===== config.mk =====
export PLATFORM = ihp-sg13g2
export DESIGN_NAME = matrix_mac_engine
export DESIGN_NICKNAME = d
export VERILOG_FILES = /design/src/rtl/matrix_pkg.sv /design/src/rtl/mac_unit.sv /design/src/rtl/matrix_mac_engine.sv
export SDC_FILE = /design/constraint.sdc
export NUM_CORES = 1
export LEC_CHECK = 0
export BUFFER_PORTS_ARGS = -buffer_cell sg13g2_buf_2
export CAP_MARGIN = 20
export CORE_MARGIN = 18
export CORE_UTILIZATION = 58
export DETAILED_ROUTE_END_ITERATION = 16
export PLACE_DENSITY = 0.88
export SLEW_MARGIN = 20
export SYNTH_ARGS = -nofsm -noshare
export SYNTH_HDL_FRONTEND = slang
export SYNTH_SLANG_ARGS = --single-unit

===== constraint.sdc =====
create_clock -name clk -period 3.6 [get_ports clk]
set_clock_uncertainty 0.05 [all_clocks]
set_input_delay 0.18 -clock clk [delete_from_list [all_inputs] [get_ports clk]]
set_output_delay 0.18 -clock clk [all_outputs]
set_load 0.005 [all_outputs]

===== src/rtl/matrix_pkg.sv =====
// Shared types and helpers for the matrix_mac_engine datapath and control.
// Holds the FSM state encoding, the run-time dimension type and the
// saturating narrow helper used when MATRIX_MAC_SATURATE_EN is defined.

package matrix_pkg;

   // Largest supported run-time dimension and the width needed to hold it.
   localparam int MM_MAX_DIM = 64;
   localparam int MM_DIM_W   = $clog2(MM_MAX_DIM + 1);

   typedef logic [MM_DIM_W-1:0] dim_t;

   // Control states for one Z = X*Y run.
   typedef enum logic [2:0] {
      IDLE  = 3'd0,
      ISSUE = 3'd1,
      DRAIN = 3'd2,
      WRITE = 3'd3,
      FIN   = 3'd4
   } mm_state_t;

   // Clamp a signed value into the two's complement range of 'width' bits.
   // The result is still 64 bits wide; callers keep the low 'width' bits.
   function automatic logic signed [63:0] sat_narrow(input logic signed [63:0] value,
                                                      input int unsigned width);
      logic signed [63:0] max_val;
      logic signed [63:0] min_val;
      max_val = (64'sd1 <<< (width - 1)) - 64'sd1;
      min_val = -(64'sd1 <<< (width - 1));
      if (value > max_val) begin
         return max_val;
      end
      if (value < min_val) begin
         return min_val;
      end
      return value;
   endfunction

endpackage


===== src/rtl/mac_unit.sv =====
// Multiply-accumulate slice for matrix_mac_engine.
// Delays the issue strobe by the RAM read latency so products are accumulated
// exactly when the operand data arrives, then scales and narrows the sum.
// Optional feature macro: MATRIX_MAC_SATURATE_EN (clamp instead of wrap).

module mac_unit
   import matrix_pkg::*;
#(
   parameter int DATA_WIDTH  = 16,
   parameter int ACC_WIDTH   = 40,
   parameter int FRAC_BITS   = 8,
   parameter int RAM_LATENCY = 1
) (
   input  logic                  clk,
   input  logic                  rst_n,
   input  logic                  issue_valid,
   input  logic                  clear,
   input  logic [DATA_WIDTH-1:0] x_data,
   input  logic [DATA_WIDTH-1:0] y_data,
   output logic [DATA_WIDTH-1:0] result
);

   localparam int PROD_W = 2 * DATA_WIDTH;

   logic [RAM_LATENCY-1:0]       valid_pipe;
   logic signed [PROD_W-1:0]     product;
   logic signed [ACC_WIDTH-1:0]  product_ext;
   logic signed [ACC_WIDTH-1:0]  acc;
   logic signed [ACC_WIDTH-1:0]  shifted;

   // Shift the issue strobe along so it lines up with the returning RAM data.
   always_ff @(posedge clk or negedge rst_n) begin
      if (!rst_n) begin
         valid_pipe <= '0;
      end else begin
         valid_pipe[0] <= issue_valid;
         for (int s = 1; s < RAM_LATENCY; s++) begin
            valid_pipe[s] <= valid_pipe[s-1];
         end
      end
   end

   // Full-precision signed product of the two operands.
   always_comb begin
      product = $signed(x_data) * $signed(y_data);
   end

   assign product_ext = {{(ACC_WIDTH - PROD_W){product[PROD_W-1]}}, product};

   // Accumulate valid products; a clear always wins so each element starts from zero.
   always_ff @(posedge clk or negedge rst_n) begin
      if (!rst_n) begin
         acc <= '0;
      end else if (clear) begin
         acc <= '0;
      end else if (valid_pipe[RAM_LATENCY-1]) begin
         acc <= acc + product_ext;
      end
   end

   assign shifted = acc >>> FRAC_BITS;

`ifdef MATRIX_MAC_SATURATE_EN
   logic signed [63:0] wide;
   logic signed [63:0] clamped;
   logic               unused_clamp_bits;

   assign wide              = {{(64 - ACC_WIDTH){shifted[ACC_WIDTH-1]}}, shifted};
   assign clamped           = sat_narrow(wide, DATA_WIDTH);
   assign result            = clamped[DATA_WIDTH-1:0];
   assign unused_clamp_bits = ^clamped[63:DATA_WIDTH];
`else
   logic unused_shift_bits;

   assign result            = shifted[DATA_WIDTH-1:0];
   assign unused_shift_bits = ^shifted[ACC_WIDTH-1:DATA_WIDTH];
`endif

endmodule


===== src/rtl/matrix_mac_engine.sv =====
// Signed fixed-point matrix multiplier Z = X*Y over external synchronous RAMs.
// One MAC per cycle; M, N, K and the base addresses are latched at start.
// Addresses come from running offsets so no address multipliers are needed.
// Optional feature macro: MATRIX_MAC_SATURATE_EN (handled inside mac_unit).

module matrix_mac_engine
   import matrix_pkg::*;
#(
   parameter int DATA_WIDTH  = 16,
   parameter int ACC_WIDTH   = 40,
   parameter int FRAC_BITS   = 8,
   parameter int ADDR_WIDTH  = 16,
   parameter int MAX_DIM     = 64,
   parameter int RAM_LATENCY = 1
) (
   input  logic                          clk,
   input  logic                          rst_n,
   input  logic                          start,
   input  logic [$clog2(MAX_DIM+1)-1:0]  cfg_rows,
   input  logic [$clog2(MAX_DIM+1)-1:0]  cfg_cols,
   input  logic [$clog2(MAX_DIM+1)-1:0]  cfg_inner,
   input  logic [ADDR_WIDTH-1:0]         x_base,
   input  logic [ADDR_WIDTH-1:0]         y_base,
   input  logic [ADDR_WIDTH-1:0]         z_base,
   output logic [ADDR_WIDTH-1:0]         x_addr,
   output logic [ADDR_WIDTH-1:0]         y_addr,
   input  logic [DATA_WIDTH-1:0]         x_data,
   input  logic [DATA_WIDTH-1:0]         y_data,
   output logic [ADDR_WIDTH-1:0]         z_addr,
   output logic [DATA_WIDTH-1:0]         z_data,
   output logic                          z_wen,
   output logic                          busy,
   output logic                          done
);

   localparam int                DIM_W     = $clog2(MAX_DIM + 1);
   localparam logic [DIM_W-1:0]  MAX_DIM_V = DIM_W'(MAX_DIM);
   localparam logic [DIM_W-1:0]  DIM_ONE   = DIM_W'(1);
   localparam logic [1:0]        DRAIN_END = 2'(RAM_LATENCY - 1);

   mm_state_t state;
   mm_state_t next_state;

   logic [DIM_W-1:0]      m_r;
   logic [DIM_W-1:0]      n_r;
   logic [DIM_W-1:0]      k_r;
   logic [ADDR_WIDTH-1:0] x_base_r;
   logic [ADDR_WIDTH-1:0] y_base_r;
   logic [ADDR_WIDTH-1:0] z_base_r;

   logic [DIM_W-1:0]      i_cnt;
   logic [DIM_W-1:0]      j_cnt;
   logic [DIM_W-1:0]      k_cnt;
   logic [1:0]            drain_cnt;

   logic [ADDR_WIDTH-1:0] x_row_off;
   logic [ADDR_WIDTH-1:0] x_off;
   logic [ADDR_WIDTH-1:0] y_off;
   logic [ADDR_WIDTH-1:0] z_off;

   logic [ADDR_WIDTH-1:0] n_ext;
   logic [ADDR_WIDTH-1:0] k_ext;
   logic [ADDR_WIDTH-1:0] j_ext;

   logic                  cfg_bad;
   logic                  last_k;
   logic                  last_col;
   logic                  last_row;
   logic                  drain_last;

   logic                  issue_valid;
   logic                  acc_clear;
   logic [DATA_WIDTH-1:0] mac_result;

   assign cfg_bad = (cfg_rows == '0) || (cfg_cols == '0) || (cfg_inner == '0) ||
                    (cfg_rows > MAX_DIM_V) || (cfg_cols > MAX_DIM_V) ||
                    (cfg_inner > MAX_DIM_V);

   assign last_k     = (k_cnt == k_r - DIM_ONE);
   assign last_col   = (j_cnt == n_r - DIM_ONE);
   assign last_row   = (i_cnt == m_r - DIM_ONE);
   assign drain_last = (drain_cnt == DRAIN_END);

   assign n_ext = ADDR_WIDTH'(n_r);
   assign k_ext = ADDR_WIDTH'(k_r);
   assign j_ext = ADDR_WIDTH'(j_cnt);

   // State register; reset aborts any run in progress.
   always_ff @(posedge clk or negedge rst_n) begin
      if (!rst_n) begin
         state <= IDLE;
      end else begin
         state <= next_state;
      end
   end

   // Next-state and output decode; all outputs are quiet outside their own state.
   always_comb begin
      next_state  = state;
      busy        = 1'b0;
      done        = 1'b0;
      z_wen       = 1'b0;
      x_addr      = '0;
      y_addr      = '0;
      z_addr      = '0;
      z_data      = '0;
      issue_valid = 1'b0;
      acc_clear   = 1'b0;
      case (state)
         IDLE: begin
            if (start) begin
               next_state = cfg_bad ? FIN : ISSUE;
            end
         end
         ISSUE: begin
            busy        = 1'b1;
            issue_valid = 1'b1;
            x_addr      = x_base_r + x_off;
            y_addr      = y_base_r + y_off;
            if (last_k) begin
               next_state = DRAIN;
            end
         end
         DRAIN: begin
            busy = 1'b1;
            if (drain_last) begin
               next_state = WRITE;
            end
         end
         WRITE: begin
            busy       = 1'b1;
            z_wen      = 1'b1;
            z_addr     = z_base_r + z_off;
            z_data     = mac_result;
            acc_clear  = 1'b1;
            next_state = (last_row && last_col) ? FIN : ISSUE;
         end
         FIN: begin
            done       = 1'b1;
            next_state = IDLE;
         end
         default: begin
            next_state = IDLE;
         end
      endcase
   end

   // Configuration latch plus loop counters and running address offsets.
   always_ff @(posedge clk or negedge rst_n) begin
      if (!rst_n) begin
         m_r       <= '0;
         n_r       <= '0;
         k_r       <= '0;
         x_base_r  <= '0;
         y_base_r  <= '0;
         z_base_r  <= '0;
         i_cnt     <= '0;
         j_cnt     <= '0;
         k_cnt     <= '0;
         drain_cnt <= '0;
         x_row_off <= '0;
         x_off     <= '0;
         y_off     <= '0;
         z_off     <= '0;
      end else begin
         case (state)
            IDLE: begin
               if (start) begin
                  m_r       <= cfg_rows;
                  n_r       <= cfg_cols;
                  k_r       <= cfg_inner;
                  x_base_r  <= x_base;
                  y_base_r  <= y_base;
                  z_base_r  <= z_base;
                  i_cnt     <= '0;
                  j_cnt     <= '0;
                  k_cnt     <= '0;
                  drain_cnt <= '0;
                  x_row_off <= '0;
                  x_off     <= '0;
                  y_off     <= '0;
                  z_off     <= '0;
               end
            end
            ISSUE: begin
               k_cnt     <= k_cnt + DIM_ONE;
               x_off     <= x_off + 1'b1;
               y_off     <= y_off + n_ext;
               drain_cnt <= '0;
            end
            DRAIN: begin
               drain_cnt <= drain_cnt + 1'b1;
            end
            WRITE: begin
               k_cnt     <= '0;
               drain_cnt <= '0;
               z_off     <= z_off + 1'b1;
               if (last_col) begin
                  j_cnt     <= '0;
                  i_cnt     <= i_cnt + DIM_ONE;
                  x_row_off <= x_row_off + k_ext;
                  x_off     <= x_row_off + k_ext;
                  y_off     <= '0;
               end else begin
                  j_cnt <= j_cnt + DIM_ONE;
                  x_off <= x_row_off;
                  y_off <= j_ext + 1'b1;
               end
            end
            default: begin
            end
         endcase
      end
   end

   mac_unit #(
      .DATA_WIDTH  (DATA_WIDTH),
      .ACC_WIDTH   (ACC_WIDTH),
      .FRAC_BITS   (FRAC_BITS),
      .RAM_LATENCY (RAM_LATENCY)
   ) u_mac (
      .clk         (clk),
      .rst_n       (rst_n),
      .issue_valid (issue_valid),
      .clear       (acc_clear),
      .x_data      (x_data),
      .y_data      (y_data),
      .result      (mac_result)
   );

endmodule


==> results of run 1 <==
-- per-layer routing --
| metal | GRT usage, % | part of all wire [%] | up-vias |
|---|---|---|---|
| Metal5 | 0 | 0.11 | - |
| Metal4 | 4.065 | 15 | 34 |
| Metal3 | 18.60 | 36 | 1859 |
| Metal2 | 37.84 | 49 | 11640 |
| Metal1 | - | - | 12550 |
-- where the power goes --
group / internal (mW) / switching [mW] / total, mW
Clock: 1.33 / 0.778 / 2.11
Sequential: 3.30 / 0.132 / 3.43
Combinational: 5.95 / 6.63 / 12.6
Total: 10.6 / 7.54 / 18.1
-- kinds of logic after synthesis --
kind of cell / after synthesis / synth area share, %
buffers and inverters: 490 / 9.186
xor gates and xnor gates: 636 / 22.45
and+or+nand+nor: 1300 / 25.75
AOI/OAI and AO/OA: 725 / 17.43
DFF: 184 / 21.92
muxes: 74 / 3.265
-- placed cells by master, fill, tap and decap left out, types with 59 or more instances in the layout --
master	instances
nand3_1	79
dfrbpq_1	173
inv_1	123
a22oi_1	70
nor2_1	336
nor2b_1	62
xnor2_1	461
xor2_1	175
nand2_1	456
mux2_1	74
dlygate4sd3_1	70
buf_1	656
a21oi_1	166
buf_2	243
or2_1	59
a21o_1	81
o21ai_1	361
and2_1	98
-- area by class of cell --
type | count | area, sq um
repair buffers | 997 | 8724
fillers | 3316 | 21930
clock inverters | 8 | 43.55
inverters | 115 | 626.0
clock buffers | 49 | 1504
flip-flops and latches | 184 | 9034
multi-input cells | 2735 | 28500
-- registers in the layout (all words and copies together) (netlist names) --
name	flops
u_mac.valid_pipe	1
m_r	7
x_row_off	16
k_cnt	7
z_base_r	16
y_base_r	16
j_cnt	7
y_off	16
x_off	16
state	3
drain_cnt	2
k_r	7
n_r	7
i_cnt	7
u_mac.acc	24
z_off	16
x_base_r	16
-- worst max-delay path: cells and delay by family (launching register included) --
family / cells / cell delay (ns)
DFF: 1 / 0.20
and+or+nand+nor: 5 / 0.53
AOI/OAI and AO/OA: 19 / 2.32
buffers and inverters: 4 / 0.43
-- how the worst min path moves through the flow --
stage | slack (ns) | cells after the start | endpoint
global placement | 0.23 | 2 | drain_cnt[0]
finish | 0.03 | 4 | drain_cnt[0]
floorplan | 0.22 | 2 | drain_cnt[0]
CTS | 0.008 | 4 | drain_cnt[0]
detailed placement | 0.25 | 2 | drain_cnt[0]
global route | 0.02 | 4 | drain_cnt[0]
-- metrics by stage --
| step | utilization (%) | worst slack, ns | instance area [sq um] |
|---|---|---|---|
| 2_1_floorplan | - | 0.09264 | 41130 |
| 3_3_place_gp | 62.94 | -0.05277 | 44290 |
| 3_5_place_dp | 62.94 | -0.1503 | 44290 |
| 4_1_cts | 68.70 | -0.1549 | 48340 |
| 5_1_grt | 68.83 | -0.7149 | 48430 |
| 6_report | 68.83 | -0.4892 | 48430 |
-- repair_timing --
| item | 4_1_cts | 5_1_grt |
|---|---|---|
| hold buffers | 70 | 0 |
| setup endpoints to repair | 14 | 26 |
| pin swaps | 54 | 72 |
| setup buffers | 174 | 54 |
| hold endpoints to repair | 71 | 0 |
| resized for setup | 34 | 38 |
==> impl_metrics.ini, run 1 <==
[grt]
grt_max_degree = 17
overflow = 0
grt_pass1_wl_mm = 160.3
grt_usage_pct = 14.52
first_global_vias = 24020
antenna_found_initial = 0

[critical_path]
crit_end = y_addr[15]
r2r_cells = 26
worstSetupPathType = reg -> out
ff2ff_setup_slack_ns = -0.03
critPathMaxStageDelay_ns = 0.20
r2r_end = u_mac.acc[23]
required_ns = 3.37
cp-startpoint = y_base_r[0]
crit_slowest_cell = dfrbpq_2
end_kind = output pin
worstPathArrival_ns = 3.86
crit_path_frequent_cell = o21ai_1
r2r_start = u_mac.acc[5]
startpoint_type = flop
path_max_fanout = 4

[routing]
wirelength_mm = 104.1
firstDrtPassIters = 5
remaining_drc_errors = 0
wl_metal3_mm = 37.25
vias_per_cell = 6.379
vias = 26080
wl_per_cell_microns = 25.47
wl_metal2_mm = 51.25
metal4_wirelength_mm = 15.50
ant_nets = 0
drtIter0Drc = 2231

[power_and_ir_drop]
power_density_mw_per_mm2 = 374.0
irDropWorstVdd_mv = 58.99
leakage_nw = 1723
finalPower_mw = 18.11

[timing]
drv_slew = 0
finalHoldViolCount = 0
slew_headroom_pct = 82.30
period_share_pct = 113.6
setup_tns_ns = -4.044
hold_slack_ns = 0.02671
drv_fanout = 1
setup_viol = 15
clock.fmax_mhz = 244.5
period_needed_ns = 4.089
rsz0062_at_grt = yes
worst_pin_slew_ns = 0.4439
fin_ws_ns = -0.4892

[cts]
cts.path.max_buffers = 3
cts_made_buffers = 49
clock_latency_ns = 0.38
root_buffer = buf_8
cts.sink_count = 184
tritoncts = built
path_clk_slew_ns = 0.03
htreeDepth = 5

[die]
die_h_microns = 302.3
die_x_microns = 302.3
dieArea_sq_mm = 0.09138
initial_core_util_pct = 58.45
io_pins = 171
row_count = 70
taps = 0
core_area_sq_mm = 0.07036

[logic_synthesis]
yosysMostFrequentCell = nand2_1
synth_top_area_share_pct = 21.92
syn_area_sq_mm = 0.04113
ys_seq_elements = 184
ys_top_cells_by_count = nand2_1, xnor2_1, o21ai_1
yosys_warnings = 1
yosysUniqueCellTypes = 34
synth_ff_type = dfrbpq_1
synth.avg_cell_area_sq_um = 12.06
yosys-top-cells-area = dfrbpq_1, xnor2_1, nand2_1, o21ai_1, xor2_1
yosysTopAreaCell = dfrbpq_1
syn_inst = 3409
syn-num-nets = 3513
ys_seq_area_share_pct = 21.92

[status]
violations = fanout limit, setup timing
outcome = finished with violations

[min_path]
worstHoldStart = start
hold_class = in -> reg

[placed_design]
place_congestion = 0.5349
io_buffers = 170
hpwl_mm = 69.58
place_inst = 3799

[run]
maxCapViolCount = 0

[finish]
areaGrowthSynthToFinish_pct = 17.76
fin_cells = 4088
nNetsFinal = 4186
drive_gt1_share_pct = 9.320
antenna_cells = 0
Note: power is estimated with default switching activity, not from simulation.
==> run 2, diff against run 1 <==
Settings changed: SKIP_CTS_REPAIR_TIMING from default to 1.
==> run 2 against run 1 <==
  * The run still ends with fanout limit, setup timing unresolved
  * Global-route usage shrank 2.3 points
  * Register-to-register slack got worse by 0.02 ns
  * Largest cell class unchanged
  * Utilization is 1.4 points lower
  * Cell count down 2.9%
  * Total power down 1.1%
  * Setup slack better by 0.067 ns
  * Via count decreased by 5.5%
  * Critical endpoint is now x_addr[15]
  * Die area did not move
  * Cell area fell by 2.1%
  * Count of clock-buffer cells in the layout unchanged
==> impl_metrics.ini, run 2 (synthesized netlist as in run 1, its figures left out) <==
[power_and_ir_drop]
switching_share_pct = 41.35
finalPower_mw = 17.92
sequentialPowerShare_pct = 19.1
power_density_mw_per_mm2 = 377.9
irDropWorstVdd_mv = 46.27
p_int_mw = 10.51
combPwrFrac_pct = 69.4
leakage_nw = 1766
clkPwrFrac_pct = 11.4
net-switching-power_mw = 7.409

[cts]
root_buffer = buf_8
cts.sink_count = 184
htreeDepth = 5
path_clk_slew_ns = 0.03
cts_made_buffers = 49
clock_latency_ns = 0.38
tritoncts = built
cts.path.max_buffers = 3

[die]
io_pins = 171
row_count = 70
die_x_microns = 302.3
initial_core_util_pct = 58.45
dieArea_sq_mm = 0.09138
die_h_microns = 302.3
core_area_sq_mm = 0.07036
taps = 0

[routing]
wl_metal3_mm = 35.37
wl_metal2_mm = 49.69
firstDrtPassIters = 5
remaining_drc_errors = 0
vias = 24650
metal4_wirelength_mm = 9.528
vias_per_cell = 6.211
wl_per_cell_microns = 23.84
drtIter0Drc = 2024
wirelength_mm = 94.64
ant_nets = 0

[timing]
fin_ws_ns = -0.4225
rsz0062_at_grt = yes
period_share_pct = 111.7
period_needed_ns = 4.023
setup_viol = 12
worst_pin_slew_ns = 0.4533
clock.fmax_mhz = 248.6
slew_headroom_pct = 81.92
hold_slack_ns = 0.03062
drv_slew = 0
drv_fanout = 1
finalHoldViolCount = 0

[critical_path]
crit_slowest_cell = dfrbpq_2
required_ns = 3.37
end_kind = output pin
path_max_fanout = 4
crit_path_frequent_cell = o21ai_1
worstSetupPathType = reg -> out
critPathMaxStageDelay_ns = 0.21
worstPathArrival_ns = 3.79
startpoint_type = flop

[placed_design]
place_inst = 3799
place_congestion = 0.5349
hpwl_mm = 69.58
place_ws_ns = -0.1503
io_buffers = 170

[finish]
drive_gt1_share_pct = 8.718
fin_cells = 3969
num-fill-cells = 3405
regMostFlops = u_mac.acc
layout_common_cells = buf_1, nand2_1, xnor2_1
nNetsFinal = 4067
antenna_cells = 0
mostFrequentLayoutCell = buf_1
areaGrowthSynthToFinish_pct = 15.30
largest_register_ffs = 24

[grt]
grt_pass1_wl_mm = 138.6
antenna_found_initial = 0
first_global_vias = 22200
grt_usage_pct = 12.18
overflow = 0
grt_max_degree = 17

[status]
violations = fanout limit, setup timing
outcome = finished with violations

[run]
maxCapViolCount = 0

[min_path]
hold_class = in -> reg
## run 2: cell count changes in the layout (fill, tap and decap cells not counted), sizes merged
| cell | before | now |
|---|---|---|
| buf | 976 | 857 |
## run 2: power groups by stage
stage	combinational, mW	sequential, mW	clock, mW
finish	12.4	3.43	2.05
global route	13.8	3.44	2.12
detailed placement	11.9	3.45	0
floorplan	9.22	3.33	0
CTS	12.0	3.43	2.00
global placement	11.6	3.45	0
## run 2: area by class of cell
type                            instances  area (sq um)  area share [%]
Clock buffer                           49          1504           3.172
Clock inverter                          8         43.55         0.09183
Inverter                              115         626.0           1.320
Multi-Input combinational cell       2735         28440           59.97
Sequential cell                       184          9032           19.05
Timing Repair Buffer                  878          7775           16.40
## run 2: metrics by stage
step	util (%)	cell area [sq um]	TNS [ns]
5_1_grt	67.39	47420	-7.110
4_1_cts	65.14	45840	-3.611
3_5_place_dp	62.94	44290	-0.5163
3_3_place_gp	62.94	44290	-0.09241
2_1_floorplan	-	41130	0
6_report	67.39	47420	-3.021
## run 2: worst paths after layout
path | from | end | slack [ns] | cells after the start
setup / recovery | x_base_r[1] | x_addr[15] | -0.42 | 26
hold / removal | start | drain_cnt[0] | 0.03 | 4
setup reg to reg | u_mac.acc[5] | u_mac.acc[23] | -0.05 | 27
hold reg to reg | drain_cnt[0] | drain_cnt[0] | 0.25 | 2
max in group asynchronous | rst_n | y_off[0] | 1.98 | 6
min in group asynchronous | rst_n | y_base_r[14] | 0.33 | 2
## run 2: metal layers
metal   vias to the layer above  track usage [%]  share of wire (%)
Metal1                    12300                -                  -
Metal2                    11010            32.37                 53
Metal3                     1330            17.39                 37
Metal4                       13           0.5286                 10
Metal5                        -                0              0.043
## run 2: critical path: cells and delay by family, from the launching register on
family          cells  cell delay, ns
simple gates        6            0.69
buf+inv             2            0.23
compound gates     18            2.29
flops               1            0.21
==> run 3, diff against run 2 <==
Settings changed: BUFFER_PORTS_ARGS -buffer_cell sg13g2_buf_2 to default, CORE_UTILIZATION 58 to 60, DONT_BUFFER_PORTS from default to 1, PLACE_DENSITY 0.88 to 0.87.
==> run 3 against run 2 <==
  * The run ends with hold timing, fanout limit, setup timing unresolved
  * Maximum frequency grew 2.5%
  * Utilization shrank 4.7 points
  * Largest power group unchanged
  * Critical path type unchanged
  * Count of clock-buffer cells in the layout unchanged
  * Setup slack improved by 0.097 ns
  * Cell count decreased by 14%
==> impl_metrics.ini, run 3 (synthesized netlist as in run 1, its figures left out) <==
[status]
outcome = finished with violations
violations = hold timing, fanout limit, setup timing

[timing]
drv_slew = 0
period_needed_ns = 3.925
fin_ws_ns = -0.3251
rsz0062_at_grt = yes
finalHoldViolCount = 66
clock.fmax_mhz = 254.8
slew_headroom_pct = 77.07
period_share_pct = 109.0
hold_slack_ns = -0.08730
worst_pin_slew_ns = 0.5749
drv_fanout = 2
setup_viol = 11

[critical_path]
worstSetupPathType = reg -> out
required_ns = 3.37
startpoint_type = flop
path_max_fanout = 5
r2r_start = u_mac.acc[5]
cp_cell_sequence = a21oi_2, o21ai_1, o21ai_1, nand3_1, a21o_1, o21ai_1, nand3_1, a21o_1, o21ai_1, nand3_1, a21o_1, o21ai_1, nand3_1, a21oi_2, o21ai_1, and2_2, a21o_1, o21ai_1, nand2_1, o21ai_1, a21oi_2, buf_1, xnor2_1, nor2_2
crit_slowest_cell = dfrbpq_2
critPathMaxStageDelay_ns = 0.20
worstPathArrival_ns = 3.70
crit_path_frequent_cell = o21ai_1
crit_family = compound AO/OA/AOI/OAI gates
end_kind = output pin
cp-startpoint = x_base_r[0]
path_buf_inv = 1

[min_path]
hold_class = in -> async

[routing]
wl_metal3_mm = 35.87
wirelength_mm = 88.28
firstDrtPassIters = 5
vias = 22570
wl_per_cell_microns = 25.86
wl_metal2_mm = 43.93
remaining_drc_errors = 0
ant_nets = 0
metal4_wirelength_mm = 8.436
drtIter0Drc = 2008
vias_per_cell = 6.610

[finish]
final_cell_area_sq_mm = 0.04273
nNetsFinal = 3512
largest_register_ffs = 24
antenna_cells = 0
areaGrowthSynthToFinish_pct = 3.895
mostFrequentLayoutCell = nand2_1
layout_common_cells = nand2_1, xnor2_1, o21ai_1
fin_cells = 3414
drive_gt1_share_pct = 3.251
regMostFlops = u_mac.acc

[grt]
grt_max_degree = 185
grt_usage_pct = 11.83
antenna_found_initial = 0
grt_pass1_wl_mm = 129.6
first_global_vias = 20170
overflow = 0

[cts]
cts.sink_count = 184
clock_latency_ns = 0.38
root_buffer = buf_8
cts.path.max_buffers = 3
cts_made_buffers = 49
tritoncts = built
htreeDepth = 5
path_clk_slew_ns = 0.03

[die]
core_area_sq_mm = 0.06811
row_count = 69
initial_core_util_pct = 60.39
die_h_microns = 297.8
io_pins = 171
taps = 0
die_x_microns = 297.8
dieArea_sq_mm = 0.08869

[run]
maxCapViolCount = 0

[placed_design]
io_buffers = 0
dpl-instance-area_sq_mm = 0.03945
place_inst = 3235
place_congestion = 0.5464
hpwl_mm = 61.22

[power_and_ir_drop]
irDropWorstVdd_mv = 27.61
leakage_nw = 1849
power_density_mw_per_mm2 = 394.0
==> run 3: cell types whose count changed in the layout (fill, tap and decap cells not counted), moves of 3 or more <==
cell           before  now
dlygate4sd3_1      70   73
nor2_1            336  333
nor2_2              6    9
buf_2             227   10
a21oi_2            15   18
a21oi_1           170  167
buf_1             557  239
buf_8              53   33
buf_4               4    0
==> run 3: worst paths after layout <==
| check | end | slack, ns | cells past startpoint |
|---|---|---|---|
| setup reg to reg | u_mac.acc[23] | -0.08 | 26 |
| max in group asynchronous | y_base_r[14] | 3.20 | 1 |
| min in group clk | state[0] | 0.03 | 4 |
| setup / recovery | x_addr[14] | -0.33 | 24 |
| hold / removal | y_base_r[8] | -0.09 | 0 |
| hold reg to reg | x_row_off[11] | 0.26 | 2 |
==> run 3: where the power goes <==
group	total [mW]	switching, mW	internal, mW
Clock	2.02	0.696	1.33
Combinational	11.4	6.12	5.28
Sequential	3.41	0.114	3.30
==> run 3: cell type report <==
type,count,area (sq um)
clock buffer,49,1504
clock inverter,8,43.55
fill,3491,25380
inverter,115,627.8
multi-input combinational,2735,28460
sequential,184,9034
timing repair buffer,323,3063
==> run 3: per-stage QoR <==
stage	setup WS (ns)	power [mW]	utilization, %	setup TNS (ns)	hold WS (ns)
after floorplan	0.09264	12.56	-	0	0.2231
after global placement	-0.005767	14.18	57.92	-0.005767	0.2270
after detailed placement	-0.07611	14.44	57.92	-0.1126	0.2303
after CTS	-0.4132	16.50	60.20	-2.003	-0.1833
after global routing	-0.6050	18.16	62.74	-5.267	0.007896
final	-0.3251	16.83	62.74	-1.803	-0.08730
==> run 3: metal layers <==
layer | track usage, % | part of all wire (%)
Metal4 | 0.3284 | 9.6
Metal5 | 0 | 0.041
Metal2 | 30.47 | 50
Metal3 | 17.86 | 41
